### config.mk
export PLATFORM = asap7
export DESIGN_NAME = drv_burst_sequencer
export DESIGN_NICKNAME = d
export VERILOG_FILES = /design/src/rtl/drv_burst_sequencer.sv
export SDC_FILE = /design/constraint.sdc
export NUM_CORES = 1
export LEC_CHECK = 0
export BUFFER_PORTS_ARGS = -buffer_cell BUFx2_ASAP7_75t_R
export CAP_MARGIN = 25
export CORE_ASPECT_RATIO = 0.5
export CORE_MARGIN = 1.5
export CORE_UTILIZATION = 35
export CORNER = BC
export DETAILED_ROUTE_END_ITERATION = 6
export GPL_TIMING_DRIVEN = 0
export SETUP_SLACK_MARGIN = 20.0
export SLEW_MARGIN = 20
export SYNTH_ARGS = -nofsm -noshare
export SYNTH_HDL_FRONTEND = slang
export SYNTH_SLANG_ARGS = --single-unit
### constraint.sdc
# times in ps, capacitances in fF
create_clock -name CLKIN -period 245 [get_ports CLKIN]
set_input_delay 12.25 -clock CLKIN [delete_from_list [all_inputs] [get_ports CLKIN]]
set_output_delay 12.25 -clock CLKIN [all_outputs]
set_load 0.5 [all_outputs]
### src/rtl/drv_burst_sequencer.sv
// drv_burst_sequencer: SYN1OUT-triggered delay + N-pulse burst on DRV2; SYNC_WATCHDOG_EN adds the sync_lost watchdog
module drv_burst_sequencer #(
  parameter int CNT_W       = 16,
  parameter int NP_W        = 8,
  parameter int SYNC_STAGES = 2,
  parameter int WDOG_CYC    = 50000
) (
  input  logic             CLKIN,
  input  logic             Reset,
  input  logic             SYN1OUT,
  input  logic             enable,
  input  logic [CNT_W-1:0] cfg_delay,
  input  logic [CNT_W-1:0] cfg_high,
  input  logic [CNT_W-1:0] cfg_low,
  input  logic [NP_W-1:0]  cfg_npulse,
  output logic             DRV2,
  output logic             busy,
  output logic             done,
  output logic             overrun,
  output logic             sync_lost
);
  typedef enum logic [2:0] {IDLE, DELAY, HIGH, LOW, DONE} state_t;
  state_t state, state_nx;
  logic [CNT_W-1:0] cnt, cnt_nx, l_high, l_low, high_eff, low_eff;
  logic [NP_W-1:0] pcnt, pcnt_nx, l_np;
  logic [SYNC_STAGES-1:0] sync;
  logic sync_prev, trig, start, ph_end;
  assign high_eff = (cfg_high == '0) ? CNT_W'(1) : cfg_high;
  assign low_eff  = (cfg_low == '0) ? CNT_W'(1) : cfg_low;
  assign start    = trig & enable & (cfg_npulse != '0) & (state == IDLE);
  assign ph_end   = cnt == CNT_W'(1);
  // SYN1OUT synchronizer and registered rising-edge detect
  always_ff @(posedge CLKIN or negedge Reset)
    if (!Reset) begin
      sync      <= '0;
      sync_prev <= 1'b0;
      trig      <= 1'b0;
    end else begin
      sync      <= {sync[SYNC_STAGES-2:0], SYN1OUT};
      sync_prev <= sync[SYNC_STAGES-1];
      trig      <= sync[SYNC_STAGES-1] & ~sync_prev;
    end
  // state, counters, latched config and the DRV2 output flop
  always_ff @(posedge CLKIN or negedge Reset)
    if (!Reset) begin
      state  <= IDLE;
      cnt    <= '0;
      pcnt   <= '0;
      l_high <= '0;
      l_low  <= '0;
      l_np   <= '0;
      DRV2   <= 1'b0;
    end else begin
      state <= state_nx;
      cnt   <= cnt_nx;
      pcnt  <= pcnt_nx;
      DRV2  <= state_nx == HIGH;
      if (start) begin
        l_high <= high_eff;
        l_low  <= low_eff;
        l_np   <= cfg_npulse;
      end
    end
  // next state: phase counter loads a length and counts down to 1
  always_comb begin
    state_nx = state;
    cnt_nx   = cnt;
    pcnt_nx  = pcnt;
    if (state != IDLE && !enable) begin
      state_nx = IDLE;
      cnt_nx   = '0;
      pcnt_nx  = '0;
    end else
      case (state)
        IDLE: if (start) begin
          state_nx = (cfg_delay != '0) ? DELAY : HIGH;
          cnt_nx   = (cfg_delay != '0) ? cfg_delay : high_eff;
          pcnt_nx  = '0;
        end
        DELAY: begin
          state_nx = ph_end ? HIGH : DELAY;
          cnt_nx   = ph_end ? l_high : cnt - CNT_W'(1);
        end
        HIGH: begin
          state_nx = ph_end ? LOW : HIGH;
          cnt_nx   = ph_end ? l_low : cnt - CNT_W'(1);
          pcnt_nx  = ph_end ? pcnt + NP_W'(1) : pcnt;
        end
        LOW: begin
          state_nx = !ph_end ? LOW : (pcnt < l_np) ? HIGH : DONE;
          cnt_nx   = !ph_end ? cnt - CNT_W'(1) : (pcnt < l_np) ? l_high : '0;
        end
        DONE: begin
          state_nx = IDLE;
          cnt_nx   = '0;
          pcnt_nx  = '0;
        end
        default: begin
          state_nx = IDLE;
          cnt_nx   = '0;
          pcnt_nx  = '0;
        end
      endcase
  end
  // status outputs decoded from registered state and trigger
  always_comb begin
    busy    = state != IDLE;
    done    = state == DONE;
    overrun = trig & (state != IDLE);
  end
`ifdef SYNC_WATCHDOG_EN
  localparam int WD_W = $clog2(WDOG_CYC + 1);
  logic [WD_W-1:0] wd;
  // watchdog: counts enabled cycles since the last trigger, sticky flag at WDOG_CYC
  always_ff @(posedge CLKIN or negedge Reset)
    if (!Reset) begin
      wd        <= '0;
      sync_lost <= 1'b0;
    end else if (!enable || trig) begin
      wd        <= '0;
      sync_lost <= 1'b0;
    end else begin
      wd        <= (wd == WD_W'(WDOG_CYC)) ? wd : wd + WD_W'(1);
      sync_lost <= sync_lost | (wd == WD_W'(WDOG_CYC - 1));
    end
`else
  assign sync_lost = 1'b0;
`endif
endmodule

### asap7_excerpts/config.mk
# Some lines of asap7/config.mk
# A value set with ?= is a default, which the design's own settings replace.
export DONT_USE_CELLS          = *x1p*_ASAP7* *xp*_ASAP7*
export DONT_USE_CELLS          += SDF* ICG*
export IO_PLACER_H             ?= M4
export IO_PLACER_V             ?= M5
export PLACE_DENSITY ?= 0.60
export MIN_ROUTING_LAYER       ?= M2
export MIN_CLK_ROUTING_LAYER   ?= M4
export MAX_ROUTING_LAYER       ?= M7
### asap7_excerpts/tech.lef
# Some lines of asap7/lef/asap7_tech_1x_201209.lef
LAYER M2
  TYPE ROUTING ;
  DIRECTION HORIZONTAL ;
  WIDTH 0.018 ;
  PITCH 0.045 0.036 ;
END M2
LAYER M3
  TYPE ROUTING ;
  DIRECTION VERTICAL ;
  PITCH 0.036 ;
  WIDTH 0.018 ;
END M3
LAYER M4
  TYPE ROUTING ;
  DIRECTION HORIZONTAL ;
  PITCH 0.048 ;
  WIDTH 0.024 ;
END M4
LAYER M5
  TYPE ROUTING ;
  DIRECTION VERTICAL ;
  PITCH 0.048 ;
  WIDTH 0.024 ;
END M5
LAYER M6
  TYPE ROUTING ;
  DIRECTION HORIZONTAL ;
  PITCH 0.064 ;
  WIDTH 0.032 ;
END M6
LAYER M7
  TYPE ROUTING ;
  DIRECTION VERTICAL ;
  PITCH 0.064 ;
  WIDTH 0.032 ;
  TYPE ROUTING ;
  DIRECTION VERTICAL ;
END M7
# Some lines of asap7/lef/asap7sc7p5t_28_R_1x_220121a.lef
SITE asap7sc7p5t
  CLASS CORE ;
  SIZE 0.054 BY 0.270 ;
END asap7sc7p5t
### asap7_excerpts/setRC.tcl
# Some lines of asap7/setRC.tcl
# Resistance in kohm and capacitance in fF, per um of wire. Final timing uses extracted values instead.
set_layer_rc -layer M2 -resistance 4.62311E-02 -capacitance 1.84542E-01
set_layer_rc -layer M3 -resistance 3.63251E-02 -capacitance 1.53955E-01
set_layer_rc -layer M4 -resistance 2.03083E-02 -capacitance 1.89434E-01
set_layer_rc -layer M5 -resistance 1.93005E-02 -capacitance 1.71593E-01
set_layer_rc -layer M6 -resistance 1.18619E-02 -capacitance 1.76146E-01
set_layer_rc -layer M7 -resistance 1.25311E-02 -capacitance 1.47030E-01
set_wire_rc -signal -resistance 3.23151E-02 -capacitance 1.73323E-01
set_wire_rc -clock -resistance 5.13971E-02 -capacitance 1.44549E-01
### asap7_excerpts/cells.lib
/* Excerpt of the cell library that the flow read, with its values unchanged. Cells: for some kinds
   of gate, the type with the most total area after synthesis of the first run. It also covers part
   of the worst setup path after synthesis of the first run. Delay tables are given for some arcs of
   that path. Where several tables fit an arc's edges, the slowest sets its delay; tables that set
   no delay on this path are left out. The other tables are samples, cut to their first index
   points. Units and nominal conditions, the same in each file, are given once. Other cells,
   attributes and tables are omitted. */
/* asap7/lib/NLDM/asap7sc7p5t_AO_RVT_FF_nldm_211120.lib.gz */
library (asap7sc7p5t_AO_RVT_FF_nldm_211120) {
  delay_model : table_lookup;
  capacitive_load_unit (1,ff);
  leakage_power_unit : "1pW";
  time_unit : "1ps";
  voltage_unit : "1V";
  nom_temperature : 0;
  nom_voltage : 0.77;
  operating_conditions (PVT_0P77V_0C) {
    process : 1;
    temperature : 0;
    voltage : 0.77;
  }
  lu_table_template (delay_template_7x7_x1) {
    variable_1 : input_net_transition;
    variable_2 : total_output_net_capacitance;
  }
  cell (AO21x1_ASAP7_75t_R) {
    area : 0.08748;
    leakage_power () {
      value : 82.0151;
    }
    pin (Y) {
      direction : output;
      function : "(A1 * A2) + (B)";
    }
    pin (A1) {
      direction : input;
      capacitance : 0.620008;
    }
    pin (A2) {
      direction : input;
      capacitance : 0.634173;
    }
    pin (B) {
      direction : input;
      capacitance : 0.634463;
    }
  }
  cell (AO32x1_ASAP7_75t_R) {
    area : 0.11664;
    pin (Y) {
      direction : output;
      function : "(A1 * A2 * A3) + (B1 * B2)";
      timing () {
        related_pin : "B2";
        timing_sense : positive_unate;
        timing_type : combinational;
        when : "(A1 * A2 * !A3 * B1)";
        cell_fall (delay_template_7x7_x1) {
          index_1 ("5, 10, 20, 40, 80, 160, 320");
          index_2 ("0.72, 1.44, 2.88, 5.76, 11.52, 23.04, 46.08");
          values ( \
            "20.9491, 23.4262, 27.5459, 34.786, 48.3803, 75.12, 128.402", \
            "22.3644, 24.8512, 28.9608, 36.2063, 49.8099, 76.5502, 129.833", \
            "25.5046, 27.9711, 32.1009, 39.3443, 52.9414, 79.6802, 132.964", \
            "31.3721, 33.835, 38.1096, 45.3074, 59.019, 85.7427, 139.036", \
            "39.7385, 42.3619, 46.6577, 54.0337, 67.7743, 94.5449, 147.815", \
            "51.5792, 54.4751, 58.9684, 66.4794, 79.9093, 106.959, 160.443", \
            "68.613, 71.9, 76.836, 84.6859, 98.4374, 125.059, 178.413" \
          );
        }
      }
    }
    pin (A1) {
      direction : input;
      capacitance : 0.555933;
    }
    pin (A2) {
      direction : input;
      capacitance : 0.469737;
    }
    pin (A3) {
      direction : input;
      capacitance : 0.517448;
    }
    pin (B1) {
      direction : input;
      capacitance : 0.485909;
    }
    pin (B2) {
      direction : input;
      capacitance : 0.443089;
    }
  }
}
/* asap7/lib/NLDM/asap7sc7p5t_INVBUF_RVT_FF_nldm_220122.lib.gz */
library (asap7sc7p5t_INVBUF_RVT_FF_nldm_211120) {
  lu_table_template (delay_template_7x7_x1) {
    variable_1 : input_net_transition;
    variable_2 : total_output_net_capacitance;
  }
  cell (BUFx6f_ASAP7_75t_R) {
    area : 0.1458;
    pin (Y) {
      direction : output;
      function : "A";
      timing () {
        related_pin : "A";
        timing_sense : positive_unate;
        timing_type : combinational;
        cell_rise (delay_template_7x7_x1) {
          index_1 ("5, 10, 20, 40, 80, 160, 320");
          index_2 ("2.88, 5.76, 11.52, 23.04, 46.08, 92.16, 184.32");
          values ( \
            "11.1796, 12.8783, 15.8158, 21.211, 31.6714, 52.4367, 93.878", \
            "12.7552, 14.4453, 17.3573, 22.7503, 33.1754, 54.0266, 95.4381", \
            "15.2904, 17.0001, 19.9247, 25.3504, 35.7968, 56.5456, 97.9057", \
            "18.7636, 20.5212, 23.5191, 28.9429, 39.4394, 60.216, 101.649", \
            "23.2679, 25.1298, 28.2278, 33.6601, 44.03, 64.9119, 106.453", \
            "28.7549, 30.8306, 34.1025, 39.6278, 50.11, 70.8639, 112.367", \
            "34.8474, 37.2272, 40.9109, 46.8083, 57.3144, 77.7961, 119.399" \
          );
        }
      }
    }
    pin (A) {
      direction : input;
      capacitance : 1.33316;
    }
  }
}
/* asap7/lib/NLDM/asap7sc7p5t_SIMPLE_RVT_FF_nldm_211120.lib.gz */
library (asap7sc7p5t_SIMPLE_RVT_FF_nldm_250407) {
  lu_table_template (delay_template_7x7) {
    variable_1 : input_net_transition;
    variable_2 : total_output_net_capacitance;
  }
  cell (AND3x1_ASAP7_75t_R) {
    area : 0.08748;
    cell_leakage_power : 64.4823;
    leakage_power () {
      value : 64.4823;
    }
    pin (Y) {
      direction : output;
      function : "(A * B * C)";
    }
    pin (A) {
      direction : input;
      capacitance : 0.653322;
    }
    pin (B) {
      direction : input;
      capacitance : 0.612447;
    }
    pin (C) {
      direction : input;
      capacitance : 0.645417;
    }
  }
  cell (XNOR2x2_ASAP7_75t_R) {
    area : 0.16038;
    pin (Y) {
      direction : output;
      function : "(A * B) + (!A * !B)";
      timing () {
        related_pin : "B";
        timing_sense : negative_unate;
        timing_type : combinational;
        when : "!A";
        cell_fall (delay_template_7x7) {
          index_1 ("5, 10, 20, 40, 80, 160, 320");
          index_2 ("1.44, 2.88, 5.76, 11.52, 23.04, 46.08, 92.16");
          values ( \
            "24.56, 27.1547, 31.4057, 38.8004, 52.5193, 79.3931, 132.907", \
            "25.7601, 28.3497, 32.6001, 39.9901, 53.7281, 80.5736, 134.113", \
            "27.6704, 30.2613, 34.5213, 41.9206, 55.6373, 82.525, 136.033", \
            "30.3133, 32.8804, 37.1038, 44.4967, 58.2212, 85.0833, 138.608", \
            "34.0129, 36.5606, 40.8017, 48.1692, 61.8567, 88.7215, 142.259", \
            "38.8308, 41.4018, 45.6585, 53.0398, 66.7461, 93.5975, 147.034", \
            "44.7823, 47.3656, 51.6344, 59.0338, 72.7726, 99.6366, 153.142" \
          );
        }
      }
    }
    pin (A) {
      direction : input;
      capacitance : 1.08224;
    }
    pin (B) {
      direction : input;
      capacitance : 1.01434;
    }
  }
}
/* asap7/lib/NLDM/asap7sc7p5t_SEQ_RVT_FF_nldm_220123.lib */
library (asap7sc7p5t_SEQ_RVT_FF_nldm_220123) {
  power_lut_template (passive_power_template_7x1) {
    variable_1 : input_transition_time;
  }
  cell (DFFASRHQNx1_ASAP7_75t_R) {
    area : 0.37908;
    leakage_power () {
      value : 190.671;
    }
    pin (QN) {
      direction : output;
      function : "IQN";
    }
    pin (CLK) {
      direction : input;
      capacitance : 0.503152;
      internal_power () {
        when : "(!D * !RESETN * !SETN * !QN)";
        rise_power (passive_power_template_7x1) {
          index_1 ("5, 10");
          values ( \
            "0.3345, 0.32966" \
          );
        }
      }
    }
    pin (D) {
      direction : input;
      capacitance : 0.623429;
    }
    pin (RESETN) {
      direction : input;
      capacitance : 0.802909;
    }
    pin (SETN) {
      direction : input;
      capacitance : 1.16446;
    }
    ff (IQN,IQNN) {
      clear : "!SETN";
      clocked_on : "CLK";
      next_state : "!D";
      preset : "!RESETN";
    }
  }
}
# Word level (Yosys, flattened, before mapping)
# Cells that the tools add are included.
# Widths: inputs -> output; s select.
[totals]
regBits = 72
wordCells = 60
output_inout_bits = 5
in_bits = 60
[classes]
n_reduce_logical = 10
order_cmp = 1
add_sub_neg = 2
bitwise = 6
n_eq_ne = 9
muxes = 22
[ops]
columns = ["op", "count"]
rows = [
  ["$mux 16", 9],
  ["$pmux 16 s4", 1],
  ["$logic_not 16->1", 2],
  ["$mux 8", 3],
  ["$pmux 8 s3", 1],
  ["$eq 16x1->1 const B", 1],
  ["$reduce_bool 16->1", 1],
  ["$sub 16x1->16 const B", 1],
  ["$mux 3", 4],
  ["$pmux 3 s4", 1],
  ["$eq 3x2->1 const B", 3],
  ["$add 8x1->8 const B", 1],
  ["$lt 8x8->1", 1],
  ["$reduce_bool 8->1", 1],
  ["$and 1x1->1", 5],
  ["$mux 2", 2],
  ["$eq 3x1->1 const B", 1],
  ["$eq 3x3->1 const B", 1],
  ["$logic_not 3->1", 1],
  ["$ne 3x2->1 const B", 1],
  ["$ne 3x3->1 const B", 1],
  ["$reduce_and 3->1", 1],
  ["$reduce_bool 3->1", 1],
  ["$ne 2x1->1 const B", 1],
  ["other kinds (5)", 5],
]

# Longest topological paths before layout
# Gate-level depths: netlist of the first run.
[depth]
ltp_word = 7
ltp_mapped = 8
depth_no_buf = 6

# Worst setup path after synthesis of the first run
# No wires, ideal clock.
[synth_path]
path_type = "register to register"
start = "register cnt[2]"
end = "register cnt[11]"
stages_incl_launch_ff = 8
path_slack_ps = 23.3
t_arrival_ps = 216.4
setup_time_ps = 5.3
synth_period_minus_slack_ps = 221.7
cell_sequence = "DFFASRHQNx1 -> AND4x2 -> BUFx6f -> AND4x2 -> XNOR2x2 -> AO32x1 -> OR3x1 -> OA22x2"
[synth_via]
elab_chain_len = 4
elab_cells_between_ends = 7
[synth_rtl]
columns = ["element", "line", "rtl"]
rows = [
  ["start: declaration", "24", "logic [CNT_W-1:0] cnt, cnt_nx, l_high, l_low, high_eff, low_eff;"],
  ["start signal: assignment", "55", "cnt <= cnt_nx;"],
  ["$sub 16x1->16 / $eq 16x1->1 (equally long branches)", "n/a", ""],
  ["$mux 16, on equally long branches", "91, 82, 86", ""],
  ["$pmux 16 s4 *", "74", "case (state)"],
  ["$mux 16 *", "69", "if (state != IDLE && !enable) begin"],
]
# Every way passes the cells marked *; elsewhere a longest branch is shown, timed or not.
# A chain may end at the register's enable or synchronous reset.

# Final worst setup path of the first run
[layout_path]
start = "register cnt[1]"
end = "register cnt[9]"
# Same word-level chain as after synthesis.

# Use of the excerpt's cells after synthesis of the first run
[synth_cell_usage]
columns = ["cell_type", "count", "area_um2"]
rows = [
  ["DFFASRHQNx1", 72, 27.294],
  ["AO21x1", 56, 4.899],
  ["AND3x1", 42, 3.674],
  ["XNOR2x2", 13, 2.085],
  ["AO32x1", 8, 0.933],
  ["BUFx6f", 3, 0.437],
  ["other types (41)", 320, 30.531],
  ["all cells", 514, 69.853],
]

# Worst setup path after synthesis of the first run, arc by arc
# No wires, ideal clock.
[synth_launch]
path_type = "register to register"
launch_clock_arrival_ps = 0.0
[synth_path_arcs]
columns = ["cell_type", "pins", "edge_in_out", "in_slew_ps", "fanout", "load_cap_fF", "cell_delay_ps", "t_out_ps"]
rows = [
  ["DFFASRHQNx1", "CLK->QN", "rise->rise", 0.0, 6, 5.11, 52.3, 52.3],
  ["AND4x2", "B->Y", "rise->rise", 40.1, 5, 3.78, 36.8, 89.1],
  ["BUFx6f", "A->Y", "rise->rise", 19.7, 10, 8.02, 18.1, 107.2],
  ["AND4x2", "D->Y", "rise->rise", 11.7, 1, 1.01, 26.1, 133.3],
  ["XNOR2x2", "B->Y", "rise->fall", 10.9, 1, 0.44, 24.1, 157.4],
  ["AO32x1", "B2->Y", "fall->fall", 6.3, 1, 0.65, 21.1, 178.5],
  ["OR3x1", "C->Y", "fall->fall", 8.5, 1, 0.56, 19.8, 198.3],
  ["OA22x2", "B1->Y", "fall->fall", 7.8, 1, 0.62, 18.1, 216.4],
]
[synth_capture]
t_arrival_ps = 216.4
t_required_ps = 239.7
path_slack_ps = 23.3

==> metrics.md, run 1 <==
| Metric | Value |
|---|---|
| Height of the chip | 13.0 µm |
| Crit path from | cnt[1] |
| GRT Util Overall | under 10% |
| Antenna diodes | 0 |
| Nets | approximately 840 |
| Clock Tree Buf Depth | 2 |
| Main flop type after synthesis | DFFASRHQNx1 |
| Worst skew pair latency | between 40 and 50 ps |
| Total wire length | 2050 µm |
| Routability cong. | around 0.60 |
| Post-Synthesis Cells | 514 |
| Largest net degree at the start of global routing | 34 |
| R2R depth | 8 |
| FMAX | 4.46 GHz |
| Yosys reg bits | 72 |
| Final ANT Viol Nets | 0 |
| Seq/Total Area, Yosys | 39.1% |
| Inst Count DP | 722 |
| Reg clk slew, reported paths | 21 ps |
| IO buf count | between 60 and 70 |
| Vias in the first global route | 5,755 |
| DRC errors left | 0 |
| Post-Route Skew | approximately 4.6 ps |
| MaxCap Viol Count | 0 |
| Synth area leaders | DFFASRHQNx1 39%, AO21x1 7.0%, AND3x1 5.3%, INVx1 4.9%, OA211x2 4.7% |
| Static leakage | 47.8 nW |
| Minimum clock period | 224 ps |
| Pre-antenna DRT Iters | 4 |
| CP required | 289 ps |
| Pwr/cell area | 28,100 nW/µm² |
| Fill cells | approximately 1,000 |
| CTS Sinks | 72 |
| Wire per inst | about 2.4 µm |
| Row cnt | 36 |
| RR Startpoint | cnt[1] |
| R2r endpoint | cnt[9] |
| RSZ-0062 raised after global routing | yes |
| CTS root buf | BUFx4 |
| Least-Margin Pin Slew | between 50 and 60 ps |
| Synth Cell Area | roughly 70 µm² |
| Share of layout cells above drive strength 1 | 43.5% |
| Vias | around 6,300 |
| Initial Util | a little over a third |
| Post-Layout Cell Count | 856 |
| GRT overflow | 0 |
| Fin crit share | 91.4% |
| Worst Setup EP | cnt[9] |
| R2R setup slack | 21 ps |
| Hold Crit Start | cfg_high[4] |
| Crit path arrival time | about 270 ps |
| Commonest cells post-synth | 78 x INVx1, 72 x DFFASRHQNx1, 56 x AO21x1 |
| Multi-input gate area | 37.0 µm² |
| Die Wd | 23.0 µm |
| First-pass GRT wire length | between 3000 and 4000 µm |
| Area occupied by registers | approximately 27 µm² |
| Setup TNS | 0 ps |
| Outcome | completed |
| DRT iter0 DRCs | 217 |
| Final Setup Violations | 0 |
| Pins Over Slew Limit | 0 |
| Die area | 298 µm² |
| CTS tree | done |
| Setup crit end kind | register |
| Worst ir drop on vdd | around 7400 µV |
| Synth area leader | DFFASRHQNx1 |
| Worst slew margin | 82.2% |
| Hold WC Path Type | in -> reg |
| Top cell type's share of synthesized area | about two fifths |
| Ys async rst share | 100% |
| Vias per inst | 7.33 |
| CP startpoint kind | register |
| Total CTS buffers | 9 |
| H-tree depth | 3 |
| HPWL Detailed | around 1500 µm |
| Layout Area Growth over Synthesis | 30.8% |
| Synth unique cells | 47 |
| Syn. warnings | 1 |
| Worst Path Max Fanout | 4 |
| Setup CP Type | reg -> reg |
| Count leader, synth | INVx1 |
| Final hold vios | 0 |
| Core Area | 194 µm² |
| Syn Area/Cell | 0.136 µm² |
| Io pins | 65 |
==> final cells by class <==
| class | instances | area share, % |
|---|---|---|
| timing repair buffer | 183 | 15.6 |
| clock buffer | 9 | 1.00 |
| sequential | 72 | 29.9 |
| tap | 72 | 2.30 |
| inverter | 79 | 3.81 |
| multi-input combinational | 336 | 40.5 |
| buffer | 25 | 2.54 |
| tie | 73 | 3.49 |
| clock inverter | 7 | 0.941 |
==> layout by cell type, fill, tap and decap left out, types with 3 or more instances in the layout <==
cell type	netlist	final
OR2x2	8	8
OAI21x1	15	15
BUFx2	15	170
OR3x1	10	10
NOR2x1	31	31
AO221x1	12	12
AO222x2	4	4
OA221x2	3	3
AND2x2	14	14
TIEHIx1	1	72
AO22x1	4	4
INVx4	0	3
OA21x2	17	17
BUFx4	0	9
AO21x1	56	56
XNOR2x2	13	13
NAND2x1	16	14
AOI21x1	4	4
AND5x2	3	3
OR4x1	12	12
AO32x1	8	8
AND2x4	3	3
AND4x2	6	7
OR5x1	3	3
INVx1	78	78
BUFx4f	3	5
BUFx3	4	27
AND3x1	42	42
OA211x2	28	28
BUFx6f	3	4
DFFASRHQNx1	72	72
AND5x1	3	3
==> kinds of logic (layout without fill, tap and decap cells) <==
group	Yosys count	count (layout)	synth area share [%]
and+or+nand+nor	159	159	22.3
AOI/OAI and AO/OA	162	162	26.8
xor gates and xnor gates	15	15	3.46
DFF	72	72	39.1
other	2	73	0.125
buffers and inverters	104	303	8.18
==> worst min-delay path by stage <==
stage                     end  slack [ps]  cells after the start
floorplan                DRV2          -5                      0
global placement      sync[0]          13                      1
detailed placement    sync[0]          13                      1
CTS                 l_high[0]         0.2                      5
global route        l_high[0]         0.4                      5
finish              l_high[4]           2                      4
==> power by group <==
group	internal, mW	leakage [nW]	switching (mW)
clock network	0.108	1.19	0.187
logic	0.767	38.6	0.720
registers	0.662	8.05	0.129
==> per-layer routing <==
metal	track usage, %	up-vias	routed length, µm
M7	0	-	0
M6	0	0	0
M5	2.79	0	101
M4	1.50	87	187
M3	16.6	424	973
M2	19.3	3481	787
M1	-	2286	-
==> worst max-delay path, stage by stage (launching register included) <==
cell         delay (ps)
DFFASRHQNx1          44
BUFx6f               14
AND4x2               29
BUFx3                16
AND5x1               31
XNOR2x2              25
AO32x1               21
OR3x1                20
OA22x2               18
==> through the flow <==
stage | util [%] | area, µm² | hold WS (ps) | worst slack (ps) | total power, mW
after floorplan | - | 73.0 | -4.65 | 23.3 | 1.91
after global placement | 41.1 | 79.7 | 13.4 | 12.3 | 2.11
after detailed placement | 41.5 | 80.3 | 13.4 | 11.1 | 2.12
after CTS | 46.8 | 90.6 | 0.187 | 20.5 | 2.53
after global routing | 47.2 | 91.4 | 0.374 | 17.0 | 2.66
final | 47.2 | 91.4 | 1.54 | 21.0 | 2.57
==> registers in the layout, summed over array words and instances (netlist names) <==
register,flops
cnt,16
l_high,16
state,3
trig,1
sync,2
DRV2,1
l_np,8
l_low,16
pcnt,8
sync_prev,1
==> what timing repair did <==
item / 4_1_cts / 5_1_grt
hold endpoints to repair: 81 / 0
gates resized for setup: 5 / 3
setup buffers: 17 / 7
pin swaps: 0 / 2
hold buffers: 94 / 0
endpoints found under the setup margin: 25 / 19
Power figures use the tool's default switching activity.
==> run 2: changes to the inputs <==
--- a/config.mk
+++ b/config.mk
@@ -7,12 +7,15 @@
 export LEC_CHECK = 0
 export BUFFER_PORTS_ARGS = -buffer_cell BUFx2_ASAP7_75t_R
 export CAP_MARGIN = 25
+export CELL_PAD_IN_SITES_DETAIL_PLACEMENT = 0
+export CELL_PAD_IN_SITES_GLOBAL_PLACEMENT = 1
 export CORE_ASPECT_RATIO = 0.5
 export CORE_MARGIN = 1.5
 export CORE_UTILIZATION = 35
 export CORNER = BC
 export DETAILED_ROUTE_END_ITERATION = 6
 export GPL_TIMING_DRIVEN = 0
+export PLACE_DENSITY_LB_ADDON = 0.05
 export SETUP_SLACK_MARGIN = 20.0
 export SLEW_MARGIN = 20
 export SYNTH_ARGS = -nofsm -noshare
==> run 2 against run 1 <==
Flip-flop and latch count is the same. Critical path depth shrank 2. Wire length grew 9.3%. Final area shrank 0.14%. Sequential share of layout area is essentially flat. Largest power group unchanged.
==> metrics.md, run 2 (synthesis gave the netlist of run 1 again) <==
| Metric | Value |
|---|---|
| Worst ir drop on vdd | 6230 µV (was 7430 µV) |
| Most common cell after layout, fill and taps aside | BUFx2 (unchanged) |
| Setup CP Type | reg -> reg (unchanged) |
| Largest regs | cnt: 16 flops, l_high: 16 flops, l_low: 16 flops (unchanged) |
| GRT overflow | 0 (unchanged) |
| IO buf count | 63 (unchanged) |
| Routability cong. | 0.606 (was 0.601) |
| Post-Route Skew | 3.53 ps (was 4.60 ps) |
| HPWL Detailed | 1700 µm (was 1520 µm) |
| Post-Layout Cell Count | 854 (was 856) |
| Setup crit end kind | register (unchanged) |
| Commonest cells after routing, fill and taps aside | 168 x BUFx2, 78 x INVx1, 72 x DFFASRHQNx1, 72 x TIEHIx1, 56 x AO21x1 (was 170 x BUFx2, 78 x INVx1, 72 x DFFASRHQNx1, 72 x TIEHIx1, 56 x AO21x1) |
| MaxCap Viol Count | 0 (unchanged) |
| RSZ-0062 raised after global routing | yes (unchanged) |
| Core Area | 194 µm² (unchanged) |
| Setup TNS | 0 ps (unchanged) |
| Hold endpoint | l_high[15] (was l_high[4]) |
| Layout Area Growth over Synthesis | 30.7% (was 30.8%) |
| Vias in the first global route | 5,710 (was 5,755) |
| Total CTS buffers | 9 (unchanged) |
| Outcome | completed (unchanged) |
| RR Startpoint | cnt[5] (was cnt[1]) |
| Final Setup Violations | 0 (unchanged) |
| CP required | 280 ps (was 289 ps) |
| Pre-antenna DRT Iters | 3 (was 4) |
| CP startpoint kind | register (unchanged) |
| Crit path arrival time | 258 ps (was 268 ps) |
| Wire per inst | 2.62 µm (was 2.39 µm) |
| Nets | 837 (was 839) |
| Fin crit share | 91.2% (was 91.4%) |
| Pwr/cell area | 28,900 nW/µm² (was 28,100 nW/µm²) |
| Vias | 6,331 (was 6,278) |
| Worst slew margin | 77.3% (was 82.2%) |
| DRC errors left | 0 (unchanged) |
| Share of layout cells above drive strength 1 | 43.5% (about the same) |
| Antenna diodes | 0 (unchanged) |
| R2r endpoint | cnt[12] (was cnt[9]) |
| CTS root buf | BUFx4 (unchanged) |
| FMAX | 4.48 GHz (was 4.46 GHz) |
| Reg clk slew, reported paths | 18 ps (was 21 ps) |
| Final hold vios | 0 (unchanged) |
| Minimum clock period | 223 ps (was 224 ps) |
| Worst Path Max Fanout | 10 (was 4) |
| R2R depth | 6 (was 8) |
| Total wire length | 2240 µm (was 2050 µm) |
| Die Wd | 23.0 µm (unchanged) |
| Io pins | 65 (unchanged) |
| Hold Crit Depth | 4 (unchanged) |
| Worst skew pair latency | 49 ps (was 50 ps) |
| Inst Count DP | 722 (unchanged) |
| R2R setup slack | 22 ps (was 21 ps) |
| Initial Util | 36.1% (unchanged) |
| Row cnt | 36 (unchanged) |
| Pins Over Slew Limit | 0 (unchanged) |
| Pre-CTS WS | 10.4 ps (was 11.1 ps) |
| DRT iter0 DRCs | 165 (was 217) |
| Height of the chip | 13.0 µm (unchanged) |
| Final Util | 47.1% (was 47.2%) |
| Worst setup slack after layout | 21.7 ps (was 21.0 ps) |
| CTS tree | done (unchanged) |
| Die area | 298 µm² (unchanged) |
| First-pass GRT wire length | 3280 µm (was 3090 µm) |
| CTS Sinks | 72 (unchanged) |
| GRT Util Overall | 9.03% (was 8.26%) |
| Largest net degree at the start of global routing | 29 (was 34) |
| Least-Margin Pin Slew | 72.6 ps (was 56.9 ps) |
| Hold WC Path Type | in -> reg (unchanged) |
| Vias per inst | 7.41 (was 7.33) |
| Clock Tree Buf Depth | 2 (unchanged) |
| Final ANT Viol Nets | 0 (unchanged) |
| Static leakage | 47.7 nW (was 47.8 nW) |
| H-tree depth | 3 (unchanged) |
| Hold Crit Start | cfg_high[15] (was cfg_high[4]) |
==> run 2: cell count changes in the layout (fill, tap and decap cells not counted) <==
cell,delta
CKINVDCx5p33,-1
BUFx6f,+1
AO22x2,+1
INVx5,-2
INVx3,+1
BUFx8,+1
AND3x2,+1
AO22x1,-1
INVx4,-1
BUFx2,-2
BUFx4f,-1
BUFx12,+1
==> run 2: how the worst max path moves through the flow <==
stage	startpoint	endpoint	slack (ps)
after floorplan	cnt[2]	cnt[11]	23
after global placement	cnt[4]	cnt[15]	11
after detailed placement	cnt[4]	cnt[15]	10
after CTS	state[2]	overrun	19
after global routing	cnt[1]	cnt[12]	17
final	cnt[5]	cnt[12]	22
==> run 2: per-layer routing <==
metal | routed length (µm) | track usage [%] | share of wire [%]
M2 | 970 | 22.3 | 43
M3 | 1000 | 16.7 | 45
M4 | 187 | 2.81 | 8.3
M5 | 81 | 2.35 | 3.6
M6 | 0 | 0 | 0
M7 | 0 | 0 | 0
==> run 2: critical path, stage by stage, from the launching register on <==
cell	delay (ps)
DFFASRHQNx1	49
AND4x2	37
AND5x2	40
AND2x4	23
AO32x1	22
AO221x1	16
AO222x2	18
==> run 2: metrics by stage <==
step	total power, mW	cell area [µm²]	hold WS (ps)
5_1_grt	2.72	91.3	0.506
4_1_cts	2.58	90.3	0.897
6_report	2.64	91.3	3.18
3_5_place_dp	2.14	80.3	13.4
3_3_place_gp	2.14	79.7	13.3
2_1_floorplan	1.91	73.0	-4.65
==> run 2: power by group <==
part	leakage, nW	internal, mW	switching, mW
logic	38.3	0.783	0.738
registers	8.05	0.663	0.136
clock network	1.34	0.148	0.168
==> run 2: area by class of cell <==
cell class / instances / area, µm²
fill: 1129 / 102
buffer: 25 / 2.41
timing repair buffer: 180 / 14.0
clock buffer: 12 / 1.40
multi-input combinational: 337 / 37.1
inverter: 79 / 3.48
clock inverter: 4 / 0.321
tie: 73 / 3.19
sequential: 72 / 27.3
tap: 72 / 2.10
==> run 2: repair_timing <==
| item | CTS | global route |
|---|---|---|
| pin swaps | 3 | 11 |
| cloned | 2 | 0 |
| hold endpoints to repair | 63 | 0 |
| endpoints found under the setup margin | 26 | 22 |
| resized for setup | 5 | 7 |
| hold buffers | 90 | 0 |
| setup buffers | 16 | 8 |
==> run 3: changes to the inputs <==
--- a/config.mk
+++ b/config.mk
@@ -5,6 +5,7 @@
 export SDC_FILE = /design/constraint.sdc
 export NUM_CORES = 1
 export LEC_CHECK = 0
+export ABC_AREA = 1
 export BUFFER_PORTS_ARGS = -buffer_cell BUFx2_ASAP7_75t_R
 export CAP_MARGIN = 25
 export CELL_PAD_IN_SITES_DETAIL_PLACEMENT = 0
@@ -15,9 +16,9 @@
 export CORNER = BC
 export DETAILED_ROUTE_END_ITERATION = 6
 export GPL_TIMING_DRIVEN = 0
+export HOLD_SLACK_MARGIN = 10.0
 export PLACE_DENSITY_LB_ADDON = 0.05
 export SETUP_SLACK_MARGIN = 20.0
-export SLEW_MARGIN = 20
 export SYNTH_ARGS = -nofsm -noshare
 export SYNTH_HDL_FRONTEND = slang
 export SYNTH_SLANG_ARGS = --single-unit
==> run 3 against run 2 <==
Setup slack gained 2.2 ps. Die area up 3.5%. Register-to-register slack improved by 2 ps. Synthesized area grew 4.3%. Count of clock-buffer cells in the layout is 2 lower. Final cell count increased by 17%. Largest cell class unchanged. Synthesized cell count is 9.9% higher. Via count rose by 2.2%. First-iteration DRC count decreased by 56%. Sequential share of layout area shrank 2.9 points. Sequential power grew 3.9%.
==> metrics.md, run 3 <==
| Metric | Value |
|---|---|
| Static leakage | 54.0 nW (was 47.7 nW) |
| Synth area leaders | DFFASRHQNx1 37%, NOR2x1 8.8%, AO21x1 8.2%, NAND2x1 7.1%, OAI21x1 6.6% (was DFFASRHQNx1 39%, AO21x1 7.0%, AND3x1 5.3%, INVx1 4.9%, OA211x2 4.7%) |
| Worst skew pair latency | 50 ps (was 49 ps) |
| Wl on M2 | 977 µm (was 970 µm) |
| Pwr/cell area | 28,000 nW/µm² (was 28,900 nW/µm²) |
| GR M4 Demand/Resource | 2.54% (was 2.81%) |
| Adder-Cell Fraction of Synth Area | 0.720% (was 0%) |
| Die Wd | 23.4 µm (was 23.0 µm) |
| Commonest cells post-synth | 73 x NOR2x1, 72 x DFFASRHQNx1, 68 x AO21x1 (was 78 x INVx1, 72 x DFFASRHQNx1, 56 x AO21x1) |
| Largest regs | cnt: 16 flops, l_high: 16 flops, l_low: 16 flops (unchanged) |
| Ys async rst share | 100% (unchanged) |
| CP startpoint kind | register (unchanged) |
| Height of the chip | 13.2 µm (was 13.0 µm) |
| Hold WC Path Type | in -> reg (unchanged) |
| Worst Path Max Fanout | 5 (was 10) |
| Vias per inst | 6.50 (was 7.41) |
| Worst ir drop on vdd | 7420 µV (was 6230 µV) |
| CTS tree | done (unchanged) |
| Reg clk slew, reported paths | 21 ps (was 18 ps) |
| Wire per inst | 2.20 µm (was 2.62 µm) |
| Pins Over Slew Limit | 0 (unchanged) |
| Vias in the first global route | 6,112 (was 5,710) |
| Count leader, synth | NOR2x1 (was INVx1) |
| CTS root buf | BUFx4 (unchanged) |
| Row cnt | 37 (was 36) |
| Post-Synthesis Cells | 565 (was 514) |
| Total CTS buffers | 9 (unchanged) |
| Yosys reg bits | 72 (unchanged) |
| Die area | 309 µm² (was 298 µm²) |
| Syn. warnings | 1 (unchanged) |
| WHS | 11.7 ps (was 3.18 ps) |
| Largest net degree at the start of global routing | 37 (was 29) |
| Gr busiest metal | M2 (unchanged) |
| Clock Tree Buf Depth | 2 (unchanged) |
| Final Setup Violations | 0 (unchanged) |
| FMAX | 4.52 GHz (was 4.48 GHz) |
| H-tree depth | 3 (unchanged) |
| CP required | 280 ps (about the same) |
| Antenna diodes | 0 (unchanged) |
| Nets | 976 (was 837) |
| Setup CP Type | reg -> reg (unchanged) |
| XOR/XNOR Fraction of Synth Area | 2.86% (was 3.46%) |
| HPWL Detailed | 1610 µm (was 1700 µm) |
| Crit path arrival time | 256 ps (was 258 ps) |
| Io pins | 65 (unchanged) |
| Routability cong. | 0.555 (was 0.606) |
| Least-Margin Pin Slew | 140 ps (was 72.6 ps) |
| IO buf count | 63 (unchanged) |
| M4 WL | 156 µm (was 187 µm) |
| Largest family of logic cells by synthesized area | simple AND/OR/NAND/NOR gates (was compound AO/OA/AOI/OAI gates) |
| Main flop type after synthesis | DFFASRHQNx1 (unchanged) |
| RSZ-0062 raised after global routing | yes (unchanged) |
| Syn Area/Cell | 0.129 µm² (was 0.136 µm²) |
| R2R depth | 11 (was 6) |
| Simple-gate area share of the yosys netlist | 28.5% (was 22.3%) |
| Final hold vios | 0 (unchanged) |
| Synth unique cells | 34 (was 47) |
| Worst slew margin | 56.3% (was 77.3%) |
| M2 Usage GRT | 21.1% (was 22.3%) |
| Commonest cells after routing, fill and taps aside | 246 x BUFx2, 72 x DFFASRHQNx1, 72 x TIEHIx1 (was 168 x BUFx2, 78 x INVx1, 72 x DFFASRHQNx1, 72 x TIEHIx1, 56 x AO21x1) |
| Hold Crit Depth | 6 (was 4) |
| Most common cell after layout, fill and taps aside | BUFx2 (unchanged) |
| DR WL M3 | 990 µm (was 1000 µm) |
| Vias | 6,469 (was 6,331) |
| Synth Cell Area | 72.9 µm² (was 69.9 µm²) |
| First-pass GRT wire length | 3250 µm (was 3280 µm) |
| Compound-Gate Fraction of Synth Area | 23.9% (was 26.8%) |
| Minimum clock period | 221 ps (was 223 ps) |
| DRT iter0 DRCs | 73 (was 165) |
| Fin crit share | 90.3% (was 91.2%) |
| MaxCap Viol Count | 0 (unchanged) |
| Synth area leader | DFFASRHQNx1 (unchanged) |
| M3 Track Usage GR | 16.0% (was 16.7%) |
| Setup crit end kind | register (unchanged) |
| Final ANT Viol Nets | 0 (unchanged) |
| Share of layout cells above drive strength 1 | 41.7% (was 43.5%) |
| Final Util | 49.6% (was 47.1%) |
| Total wire length | 2190 µm (was 2240 µm) |
| Top cell type's share of synthesized area | 37.5% (was 39.1%) |
| Pre-antenna DRT Iters | 3 (unchanged) |
| Post-Route Skew | 3.82 ps (was 3.53 ps) |
| DRC errors left | 0 (unchanged) |
| CTS Sinks | 72 (unchanged) |
| GRT Util Overall | 8.51% (was 9.03%) |
| Layout Area Growth over Synthesis | 38.5% (was 30.7%) |
| Fill cells | 1,175 (was 1,129) |
| Core Area | 203 µm² (was 194 µm²) |
| Seq/Total Area, Yosys | 37.5% (was 39.1%) |
| Outcome | completed (unchanged) |
| Initial Util | 35.8% (was 36.1%) |
| GRT overflow | 0 (unchanged) |
-- run 3: cells by family after synthesis --
| family | Yosys count |
|---|---|
| other cells | 2 |
| flops | 72 |
| fa+ha+maj | 4 |
| compound gates | 166 |
| simple gates | 218 |
| xor+xnor | 13 |
| buf+inv | 90 |
-- run 3: cell type report --
| cell class | count | area, µm² | share of cell area, % |
|---|---|---|---|
| Multi-Input combinational cell | 401 | 41.2 | 40.8 |
| Sequential cell | 72 | 27.3 | 27.0 |
| Timing Repair Buffer | 269 | 20.6 | 20.4 |
| Inverter | 71 | 3.25 | 3.22 |
| Tie cell | 73 | 3.19 | 3.16 |
| Tap cell | 74 | 2.16 | 2.14 |
| Buffer | 19 | 1.66 | 1.65 |
| Clock buffer | 10 | 1.15 | 1.14 |
| Clock inverter | 6 | 0.496 | 0.491 |
-- run 3: path summary, 6_finish.rpt --
check,startpoint,end,slack [ps]
worst max-delay path,cnt[2],cnt[8],24
worst min-delay path,cfg_high[0],l_high[0],12
worst max register to register,cnt[2],cnt[8],24
worst min register to register,sync[0],sync[1],31
max in group asynchronous,Reset,l_high[6],164
min in group asynchronous,Reset,pcnt[4],19
-- run 3: repair_timing --
action | 4_1_cts | 5_1_grt
gates resized for setup | 7 | 11
pin swaps | 5 | 8
hold buffers | 163 | 10
endpoints found under the setup margin | 24 | 26
endpoints found under the hold margin | 133 | 10
setup buffers | 20 | 11
-- run 3: critical path: stages, from the launching register on --
cell         delay [ps]
DFFASRHQNx1          51
NAND2x2              16
INVx1                13
NAND2x2              19
INVx2                11
NAND2x1              11
XOR2x2               25
INVx1                 9
AO21x1               17
NAND2x1              10
AOI21x1               9
OAI21x1              10
-- run 3: power breakdown --
part / switching, mW / internal (mW) / total (mW) / leakage, nW
Sequential: 0.169 / 0.661 / 0.830 / 8.03
Clock: 0.185 / 0.130 / 0.315 / 1.27
Combinational: 0.897 / 0.787 / 1.68 / 44.7
Total: 1.25 / 1.58 / 2.83 / 54.0
-- run 3: per-layer routing --
layer / share of wire (%) / vias up
M7: 0 / -
M6: 0 / 0
M5: 2.9 / 0
M4: 7.1 / 52
M3: 45 / 296
M2: 45 / 3636
M1: - / 2485
-- run 3: through the flow --
| step | instance area [µm²] | setup slack [ps] | TNS, ps | std cells | total power [mW] |
|---|---|---|---|---|---|
| floorplan | 76.0 | 26.1 | 0 | 636 | 2.02 |
| global placement | 82.7 | -0.515 | -0.515 | 773 | 2.24 |
| detailed placement | 83.4 | -0.394 | -0.394 | 775 | 2.25 |
| CTS | 98.9 | 20.4 | 0 | 974 | 2.77 |
| global route | 101 | 17.5 | 0 | 995 | 2.94 |
| finish | 101 | 23.8 | 0 | 995 | 2.83 |
